`src/rtl/riscv_pkg.sv`:
```
// Shared fetch/control definitions: jump encodings, fetch FSM states, instruction width.
package riscv_pkg;

    localparam int unsigned INSTR_W = 32;

    localparam logic [1:0] J_NONE = 2'b00;
    localparam logic [1:0] J_JAL  = 2'b01;
    localparam logic [1:0] J_JALR = 2'b10;

    typedef enum logic {
        RUN   = 1'b0,
        DRAIN = 1'b1
    } fetch_state_t;

endpackage

```
`src/rtl/fetch_fifo.sv`:
```
// Instruction buffer: DEPTH entries of {instr, pc} with push/pop/flush and occupancy count.
module fetch_fifo
    import riscv_pkg::*;
#(
    parameter int unsigned DEPTH  = 2,
    parameter int unsigned ADDR_W = 32,
    parameter int unsigned CNT_W  = $clog2(DEPTH) + 1
) (
    input  logic               clk,
    input  logic               rst_n,
    input  logic               push,
    input  logic               pop,
    input  logic               flush,
    input  logic [INSTR_W-1:0] push_instr,
    input  logic [ADDR_W-1:0]  push_pc,
    output logic [INSTR_W-1:0] head_instr,
    output logic [ADDR_W-1:0]  head_pc,
    output logic [CNT_W-1:0]   count,
    output logic               full,
    output logic               empty
);

    localparam int unsigned PTR_W = $clog2(DEPTH);

    logic [INSTR_W-1:0] instr_mem [DEPTH];
    logic [ADDR_W-1:0]  pc_mem    [DEPTH];
    logic [PTR_W-1:0]   wr_ptr;
    logic [PTR_W-1:0]   rd_ptr;
    logic               do_push;
    logic               do_pop;

    assign do_push = push & ~flush;
    assign do_pop  = pop & ~flush & ~empty;
    assign empty   = (count == '0);
    assign full    = (count == CNT_W'(DEPTH));

    assign head_instr = instr_mem[rd_ptr];
    assign head_pc    = pc_mem[rd_ptr];

    // Pointers wrap naturally since DEPTH is a power of two
    always_ff @(posedge clk or negedge rst_n) begin
        if (!rst_n) begin
            wr_ptr <= '0;
            rd_ptr <= '0;
            count  <= '0;
        end else if (flush) begin
            wr_ptr <= '0;
            rd_ptr <= '0;
            count  <= '0;
        end else begin
            if (do_push) wr_ptr <= wr_ptr + PTR_W'(1);
            if (do_pop)  rd_ptr <= rd_ptr + PTR_W'(1);
            count <= count + CNT_W'(do_push) - CNT_W'(do_pop);
        end
    end

    always_ff @(posedge clk) begin
        if (do_push) begin
            instr_mem[wr_ptr] <= push_instr;
            pc_mem[wr_ptr]    <= push_pc;
        end
    end

endmodule

```
`src/rtl/fetch_unit.sv`:
```
// Fetch stage: owns the PC, issues in-order imem reads, buffers returned words and
// hands {instr, pc, pc+4} to decode; branch/jump redirects flush and drain stale reads.
module fetch_unit
    import riscv_pkg::*;
#(
    parameter int unsigned      ADDR_W   = 32,
    parameter logic [ADDR_W-1:0] RESET_PC = '0,
    parameter int unsigned      DEPTH    = 2
) (
    input  logic               clk,
    input  logic               rst_n,
    output logic               imem_req_valid,
    input  logic               imem_req_ready,
    output logic [ADDR_W-1:0]  imem_req_addr,
    input  logic               imem_rsp_valid,
    input  logic [INSTR_W-1:0] imem_rsp_data,
    input  logic               PCSrc,
    input  logic [1:0]         J,
    input  logic [ADDR_W-1:0]  br_pc,
    input  logic [ADDR_W-1:0]  imm_ext,
    input  logic [ADDR_W-1:0]  jalr_target,
    output logic               instr_valid,
    input  logic               instr_ready,
    output logic [INSTR_W-1:0] instr,
    output logic [ADDR_W-1:0]  instr_pc,
    output logic [ADDR_W-1:0]  instr_pc4
);

    localparam int unsigned CNT_W = $clog2(DEPTH) + 1;

    fetch_state_t      state, state_next;
    logic [ADDR_W-1:0] pc, pc_next;
    logic [CNT_W-1:0]  inflight, inflight_next;
    logic [CNT_W-1:0]  drop, drop_next;
    logic [CNT_W-1:0]  fifo_count;
    logic [CNT_W:0]    occupancy;
    logic              issue_en;
    logic              fifo_full, fifo_empty;
    logic              push, pop, flush, rsp_drop;
    logic              redirect;
    logic [ADDR_W-1:0] target;
    logic              unused_jalr_lsb;

    assign redirect        = PCSrc | (J == J_JAL) | (J == J_JALR);
    assign target          = (J == J_JALR) ? {jalr_target[ADDR_W-1:1], 1'b0} : br_pc + imm_ext;
    assign unused_jalr_lsb = jalr_target[0];
    assign imem_req_addr   = pc;
    assign occupancy       = (CNT_W+1)'(inflight) + (CNT_W+1)'(fifo_count);

    // State register; issue_en holds off requests until the first edge after reset
    always_ff @(posedge clk or negedge rst_n) begin
        if (!rst_n) begin
            state    <= RUN;
            pc       <= RESET_PC;
            inflight <= '0;
            drop     <= '0;
            issue_en <= 1'b0;
        end else begin
            state    <= state_next;
            pc       <= pc_next;
            inflight <= inflight_next;
            drop     <= drop_next;
            issue_en <= 1'b1;
        end
    end

    // Next-state and handshake logic; a redirect overrides every other same-cycle event
    always_comb begin
        state_next     = state;
        pc_next        = pc;
        inflight_next  = inflight;
        drop_next      = drop;
        imem_req_valid = 1'b0;
        instr_valid    = 1'b0;
        push           = 1'b0;
        pop            = 1'b0;
        flush          = 1'b0;
        rsp_drop       = imem_rsp_valid && (drop != '0);

        if (imem_rsp_valid) inflight_next = inflight - CNT_W'(1);

        if (redirect) begin
            flush      = 1'b1;
            pc_next    = target;
            drop_next  = inflight_next;
            state_next = (inflight_next != '0) ? DRAIN : RUN;
        end else begin
            imem_req_valid = issue_en && (state == RUN) && !fifo_full
                             && (occupancy < (CNT_W+1)'(DEPTH));
            instr_valid    = !fifo_empty;
            pop            = instr_valid && instr_ready;
            push           = imem_rsp_valid && !rsp_drop;
            if (rsp_drop) drop_next = drop - CNT_W'(1);
            if (imem_req_valid && imem_req_ready) begin
                pc_next       = pc + ADDR_W'(4);
                inflight_next = inflight_next + CNT_W'(1);
            end
            if ((state == DRAIN) && (drop_next == '0)) state_next = RUN;
        end
    end

    fetch_fifo #(
        .DEPTH  (DEPTH),
        .ADDR_W (ADDR_W),
        .CNT_W  (CNT_W)
    ) u_fifo (
        .clk        (clk),
        .rst_n      (rst_n),
        .push       (push),
        .pop        (pop),
        .flush      (flush),
        .push_instr (imem_rsp_data),
        .push_pc    (pc - ADDR_W'(4) * ADDR_W'(inflight)),
        .head_instr (instr),
        .head_pc    (instr_pc),
        .count      (fifo_count),
        .full       (fifo_full),
        .empty      (fifo_empty)
    );

    assign instr_pc4 = instr_pc + ADDR_W'(4);

endmodule

```
`config.mk`:
```
export PLATFORM = asap7
export DESIGN_NAME = fetch_unit
export DESIGN_NICKNAME = d
export VERILOG_FILES = /design/src/rtl/riscv_pkg.sv /design/src/rtl/fetch_fifo.sv /design/src/rtl/fetch_unit.sv
export SDC_FILE = /design/constraint.sdc
export NUM_CORES = 1
export LEC_CHECK = 0
export BUFFER_PORTS_ARGS = -buffer_cell BUFx2_ASAP7_75t_R
export CORE_MARGIN = 3
export CORE_UTILIZATION = 30
export CORNER = BC
export DETAILED_ROUTE_END_ITERATION = 6
export PLACE_DENSITY = 0.5
export SLEW_MARGIN = 30
export SYNTH_ARGS = -nofsm -noshare
export SYNTH_HDL_FRONTEND = slang
export SYNTH_SLANG_ARGS = --single-unit
```
`constraint.sdc`:
```
# times in ps, capacitances in fF
create_clock -name clk -period 490 [get_ports clk]
set_input_delay 49 -clock clk [delete_from_list [all_inputs] [get_ports clk]]
set_output_delay 49 -clock clk [all_outputs]
set_load 1 [all_outputs]
```
# Yosys cells after proc, flatten, opt, wreduce, memory -nomap -nowiden
# Memories as Yosys holds them, arrays and structs flattened.
# Index checks and enable logic that the tools add are counted.
op_classes:
  bitwise: 8
  mul: 0
  muxes: 24
  reduce_logical: 19
  n_addsub: 12
  shift: 0
  n_eq_ne: 3
  div: 0
  n_lt_le_gt_ge: 1
op_table:
  columns: ["cell", "count"]
  rows:
  - ["$mux 32", 3]
  - ["$add 32x3->32 const B", 2]
  - ["$add 32x32->32", 1]
  - ["$sub 32x4->32", 1]
  - ["$mux 1", 14]
  - ["$mux 2", 7]
  - ["$reduce_bool 2->1", 6]
  - ["$logic_and 1x1->1", 8]
  - ["$eq 2x2->1 const B", 2]
  - ["$logic_not 2->1", 2]
  - ["$sub 2x1->2 const B", 2]
  - ["$add 2x2->3", 1]
  - ["$and 1x1->1", 3]
  - ["$logic_not 1->1", 3]
  - ["$lt 3x2->1 const B", 1]
  - ["$not 1->1", 3]
  - ["$add 1x1->1 const B", 2]
  - ["$add 2x1->2", 1]
  - ["$add 2x1->2 const B", 1]
  - ["$eq 2x1->1 const B", 1]
  - ["$or 1x1->1", 2]
  - ["$sub 2x1->2", 1]
totals:
  ram_bits: 128
  word_cells: 77
  latch_bits: 0
  regBits: 42
  out_inout_bits: 130
  rom_bits: 0
  inputBits: 136
  n_memories: 2
mem_list:
  columns: ["memory", "words", "word_bits", "rd", "rd_ports_with_merged_regs", "write_ports", "line", "source"]
  rows:
  - ["u_fifo.instr_mem", 2, 32, 1, 0, 1, "fetch_fifo.sv:25", "logic [INSTR_W-1:0] instr_mem [DEPTH];"]
  - ["u_fifo.pc_mem", 2, 32, 1, 0, 1, "fetch_fifo.sv:26", "logic [ADDR_W-1:0] pc_mem [DEPTH];"]

# Logic depth before layout (Yosys ltp)
depth:
  depth_word: 9
  ltp_mapped: 11
  depth_no_buf: 11

# Cells and area by module
# Synthesis repeated with hierarchy kept, for this count alone.
hier_totals:
  cells_unflattened: 1404
  area_unflattened_um2: 177.541
by_module_without_submodules:
  columns: ["module", "area_per_inst_um2", "instances", "seq_area_each_um2", "cells_per_inst"]
  rows:
  - ["fetch_unit", 94.026, 1, 14.405, 754]
  - ["fetch_fifo", 83.514, 1, 38.841, 650]

# Least setup slack after synthesis
# No wires, ideal clock.
synth_timing:
  path_type: "register to register"
  startpoint: "reg pc[2], in the netlist imem_req_addr[2]"
  endpoint: "mem u_fifo.pc_mem[0][29]"
  t_arrival_ps: 352.6
  path_slack_ps: 122.3
  n_path_buf: 0
  stages_incl_launch_ff: 12
  synth_period_minus_slack_ps: 367.7
  path_cell_list: "DFFASRHQNx1 -> INVx1 -> OR2x2 -> FAx1 -> AND5x2 -> AND5x1 -> AND4x2 -> AND4x1 -> AND4x1 -> AND4x1 -> XNOR2x2 -> AO21x1"
synth_via:
  elab_chain_cells: 1
synth_rtl:
  columns: ["element", "line", "source"]
  rows:
  - ["from (decl)", "fetch_unit.sv:32", "logic [ADDR_W-1:0] pc, pc_next;"]
  - ["from (signal assigned)", "fetch_unit.sv:60", "pc <= pc_next;"]
  - ["$sub 32x4->32", "fetch_unit.sv:113", ".push_pc (pc - ADDR_W'(4) * ADDR_W'(inflight)),"]
  - ["to (decl)", "fetch_fifo.sv:26", null]
# No other way between the ends.

# Final worst setup path
layout_timing:
  startpoint: "reg u_fifo.rd_ptr"
  endpoint: "out instr_pc4[31]"
layout_via:
  elab_chain_cells: 2
layout_rtl:
  columns: ["element", "line", "source"]
  rows:
  - ["from (decl)", "fetch_fifo.sv:28", "logic [PTR_W-1:0] rd_ptr;"]
  - ["from (signal assigned)", "fetch_fifo.sv:52", "if (do_pop) rd_ptr <= rd_ptr + PTR_W'(1);"]
  - ["$mem_v2 2x32", null, null]
  - ["$add 32x3->32", "fetch_unit.sv:121", "assign instr_pc4 = instr_pc + ADDR_W'(4);"]
  - ["to (decl)", "fetch_unit.sv:26", "output logic [ADDR_W-1:0] instr_pc4"]
# No other way between the ends.

==> results.yml <==
sta:
  setup_ws_ps: 40.28
  setup_violations: 0
  relSlewSlack_pct: 44.41
  report.final.hold_viol_count: 0
  tightest_slew_ps: 177.9
  rsz0062_at_grt: "false"
  slew_viol_final: 0
  timing.final.crit_share_pct: 91.78
  fin_crit_ps: 449.7
  clock-skew-final_ps: 6.202
  fmax_mhz: 2224
  tns_ps: 0
final_layout:
  fin_cells: 1865
  insertedDiodeCount: 0
  drive_gt1_share_pct: 43.64
  final.fill_count: 2876
  nets: 1814
  synthToLayoutAreaGrowth_pct: 18.44
  multi_input_area_um2: 111.2
  regArea_um2: 53.25
synth:
  synth_seq_cells: 170
  yosysWarnings: 1
  synth_cells: 1389
  async_flop_share_pct: 24.71
  yosys_most_used_dff: "DFFHQNx1"
  synth.yosys.seq_area_share_pct: 30.56
  ys_types: 44
  syn_area_per_cell_um2: 0.1254
  synth_area_um2: 174.2
pwr:
  total_power_uw: 3073
  p_leak_uw: 0.1292
  power.density_nw_per_um2: 14890
  vdd_drop_max_v: 0.004077
drt:
  drc: 0
  drt_iter0_markers: 237
  ant_nets: 0
  viasPerCell: 6.958
  wire_per_inst_um: 2.609
  vias: 12980
  dr.pass1.iters: 4
  routed_wl_um: 4866
clock_tree:
  htree_levels: 4
  path_clk_slew_ps: 11
  cts_max_path_buffers: 2
  clk_latency_ps: 62
  cts_tree: "built"
  ctsRootBufferMaster: "BUFx8"
  cts_inserted_buffers: 17
  clock-sinks: 170
floorplan:
  fp.coreArea_um2: 571.0
  initial_core_util_pct: 30.52
  die_w_um: 30.10
  core.rowCount: 88
  die_area_um2: 906.0
  die-height_um: 30.10
  io-pin-count: 266
setup_path:
  worstSetupStartpointType: "register"
  crit_chain: "BUFx6f -> AND2x2 -> AO21x1 -> OR5x1 -> OR4x1 -> OR4x1 -> NOR3x1 -> AND3x1 -> XOR2x2 -> BUFx2"
  crit_type: "register to primary output"
  cp.arrival_ps: 401
  crit_fanout: 9
  cp-end-kind: "primary output"
  critPathSlowestCell: "OR4x1"
  cp_common_cell: "OR4x1"
  cp_slowest_stage_delay_ps: 55
  critPathBufInv: 2
  crit_family: "simple AND/OR/NAND/NOR gates"
  worstPathRequired_ps: 441
place:
  dpl.cell_count: 1799
  place_congestion: 0.5645
  preCtsSetupSlack_ps: 63.10
  io_buffers: 264
  hpwl_um: 3944
grt:
  grt_max_degree: 69
  grt_pass1_wl_um: 7142
  grt_usage_pct: 6.334
  grt_pass1_vias: 12180
  grt-ovfl-total: 0
run_status:
  outcome: "complete, no violations"
min_path:
  min_path_type: "input pin to asynchronous set/reset pin"
job:
  maxCapViolations: 0
## per-stage QoR
step	hold slack (ps)	instance area, um2	util, %
3_3_place_gp	36.96	195.6	34.27
4_1_cts	0.8486	206.4	36.14
5_1_grt	6.980	206.4	36.14
6_report	4.608	206.4	36.14
2_1_floorplan	32.10	176.1	-
3_5_place_dp	37.43	195.6	34.27
## per-layer routing
layer  routed length, um  track usage, %  up-vias
M5                   308           2.634        0
M6                     0               0        0
M7                     0               0        -
M3                  2109           11.57      530
M2                  1954           13.59     6999
M1                     -               -     5272
M4                   493           3.356      176
## final cells by class
cell class / instances / share of cell area, %
Clock buffer: 24 / 3.314
Clock inverter: 8 / 0.6288
Inverter: 84 / 1.788
Multi-Input combinational cell: 1050 / 53.88
Sequential cell: 170 / 25.80
Tap cell: 176 / 2.487
Tie cell: 43 / 0.9115
Timing Repair Buffer: 310 / 11.19
## timing repair
item | CTS | global route
setup endpoints to repair | 4 | 0
hold buffers | 32 | 0
resized for setup | 0 | 0
hold endpoints to repair | 63 | 0
setup buffers | 2 | 0
## power by group
group          total, uW  internal [uW]  switching, uW
clock                658            411            247
sequential          1060            868            187
combinational       1360            800            560
total               3070           2080            994
## Yosys cell counts (5+ instances only)
master / instances / area (um2)
OR3x1: 46 / 4.024
AO21x1: 222 / 19.42
AOI21x1: 52 / 6.065
XOR2x2: 42 / 6.736
OAI21x1: 9 / 1.050
OR2x2: 23 / 2.012
AOI211x1: 10 / 1.750
AND3x1: 48 / 4.199
NOR2x1: 144 / 12.60
NAND2x1: 35 / 3.062
MAJx2: 20 / 2.624
AND2x2: 135 / 11.81
DFFASRHQNx1: 42 / 15.92
OA21x2: 50 / 5.103
AO221x1: 14 / 2.041
AND4x1: 25 / 2.552
INVx1: 83 / 3.630
DFFHQNx1: 128 / 37.32
BUFx2: 79 / 5.759
NOR3x1: 5 / 0.8019
XNOR2x2: 88 / 14.11
AO22x1: 5 / 0.6561
OA211x2: 23 / 2.683
OR4x1: 17 / 1.735
AO32x1: 8 / 0.9331
AND5x1: 5 / 0.5832
## kinds of logic (layout without fill, tap and decap cells)
kind of cell | count (synthesis) | after routing | share of synthesized area [%]
AO/OA/AOI/OAI | 406 | 406 | 24.25
XOR/XNOR | 132 | 132 | 12.17
adder cells (fa/ha/maj) | 22 | 22 | 1.741
buffers and inverters | 168 | 426 | 5.741
flip-flops | 170 | 170 | 30.56
other | 1 | 43 | 0.02510
AND/OR/NAND/NOR | 490 | 490 | 25.51
## registers in the layout, indices dropped and copies added (netlist names)
register,cells
u_fifo.instr_mem,64
u_fifo.pc_mem,64
imem_req_addr,32
drop,2
inflight,2
u_fifo.count,2
issue_en,1
state,1
u_fifo.rd_ptr,1
u_fifo.wr_ptr,1
## worst reg2reg max path: stages (launching register included)
cell and delay [ps]:
DFFASRHQNx1 65, OR2x2 29, FAx1 33, AND5x2 38
AND5x1 40, AND4x2 37, AND4x1 38, AND4x1 40
AND4x1 27, XNOR2x2 26, AO21x1 14
## cells in the final DEF (no fill, tap or decap), types with 14 or more instances in the layout
cell | netlist | final
MAJx2 | 20 | 20
TIEHIx1 | 1 | 43
AND3x1 | 48 | 46
OA21x2 | 50 | 50
OR3x1 | 46 | 46
XNOR2x2 | 88 | 88
OR4x1 | 17 | 17
OR2x2 | 23 | 23
AND2x2 | 135 | 135
NAND2x1 | 35 | 35
DFFASRHQNx1 | 42 | 42
AND4x1 | 25 | 25
DFFHQNx1 | 128 | 128
OA211x2 | 23 | 23
INVx1 | 83 | 83
AOI21x1 | 52 | 52
XOR2x2 | 42 | 42
NOR2x1 | 144 | 144
BUFx16f | 0 | 16
AO221x1 | 14 | 14
BUFx2 | 79 | 297
AO21x1 | 222 | 222
## path summary, 6_finish.rpt
check / startpoint / to / slack (ps) / cells after the start
worst min register to register: u_fifo.pc_mem[0][3] / u_fifo.pc_mem[0][3] / 37 / 1
min in group clk: instr_ready / u_fifo.count[1] / 9 / 3
max in group asynchronous: rst_n / u_fifo.wr_ptr / 436 / 1
worst min-delay path: rst_n / imem_req_addr[26] / 5 / 1
worst max-delay path: u_fifo.rd_ptr / instr_pc4[31] / 40 / 10
worst max register to register: inflight[0] / u_fifo.pc_mem[0][29] / 97 / 10
No activity file was read; power rests on OpenSTA's default activity.
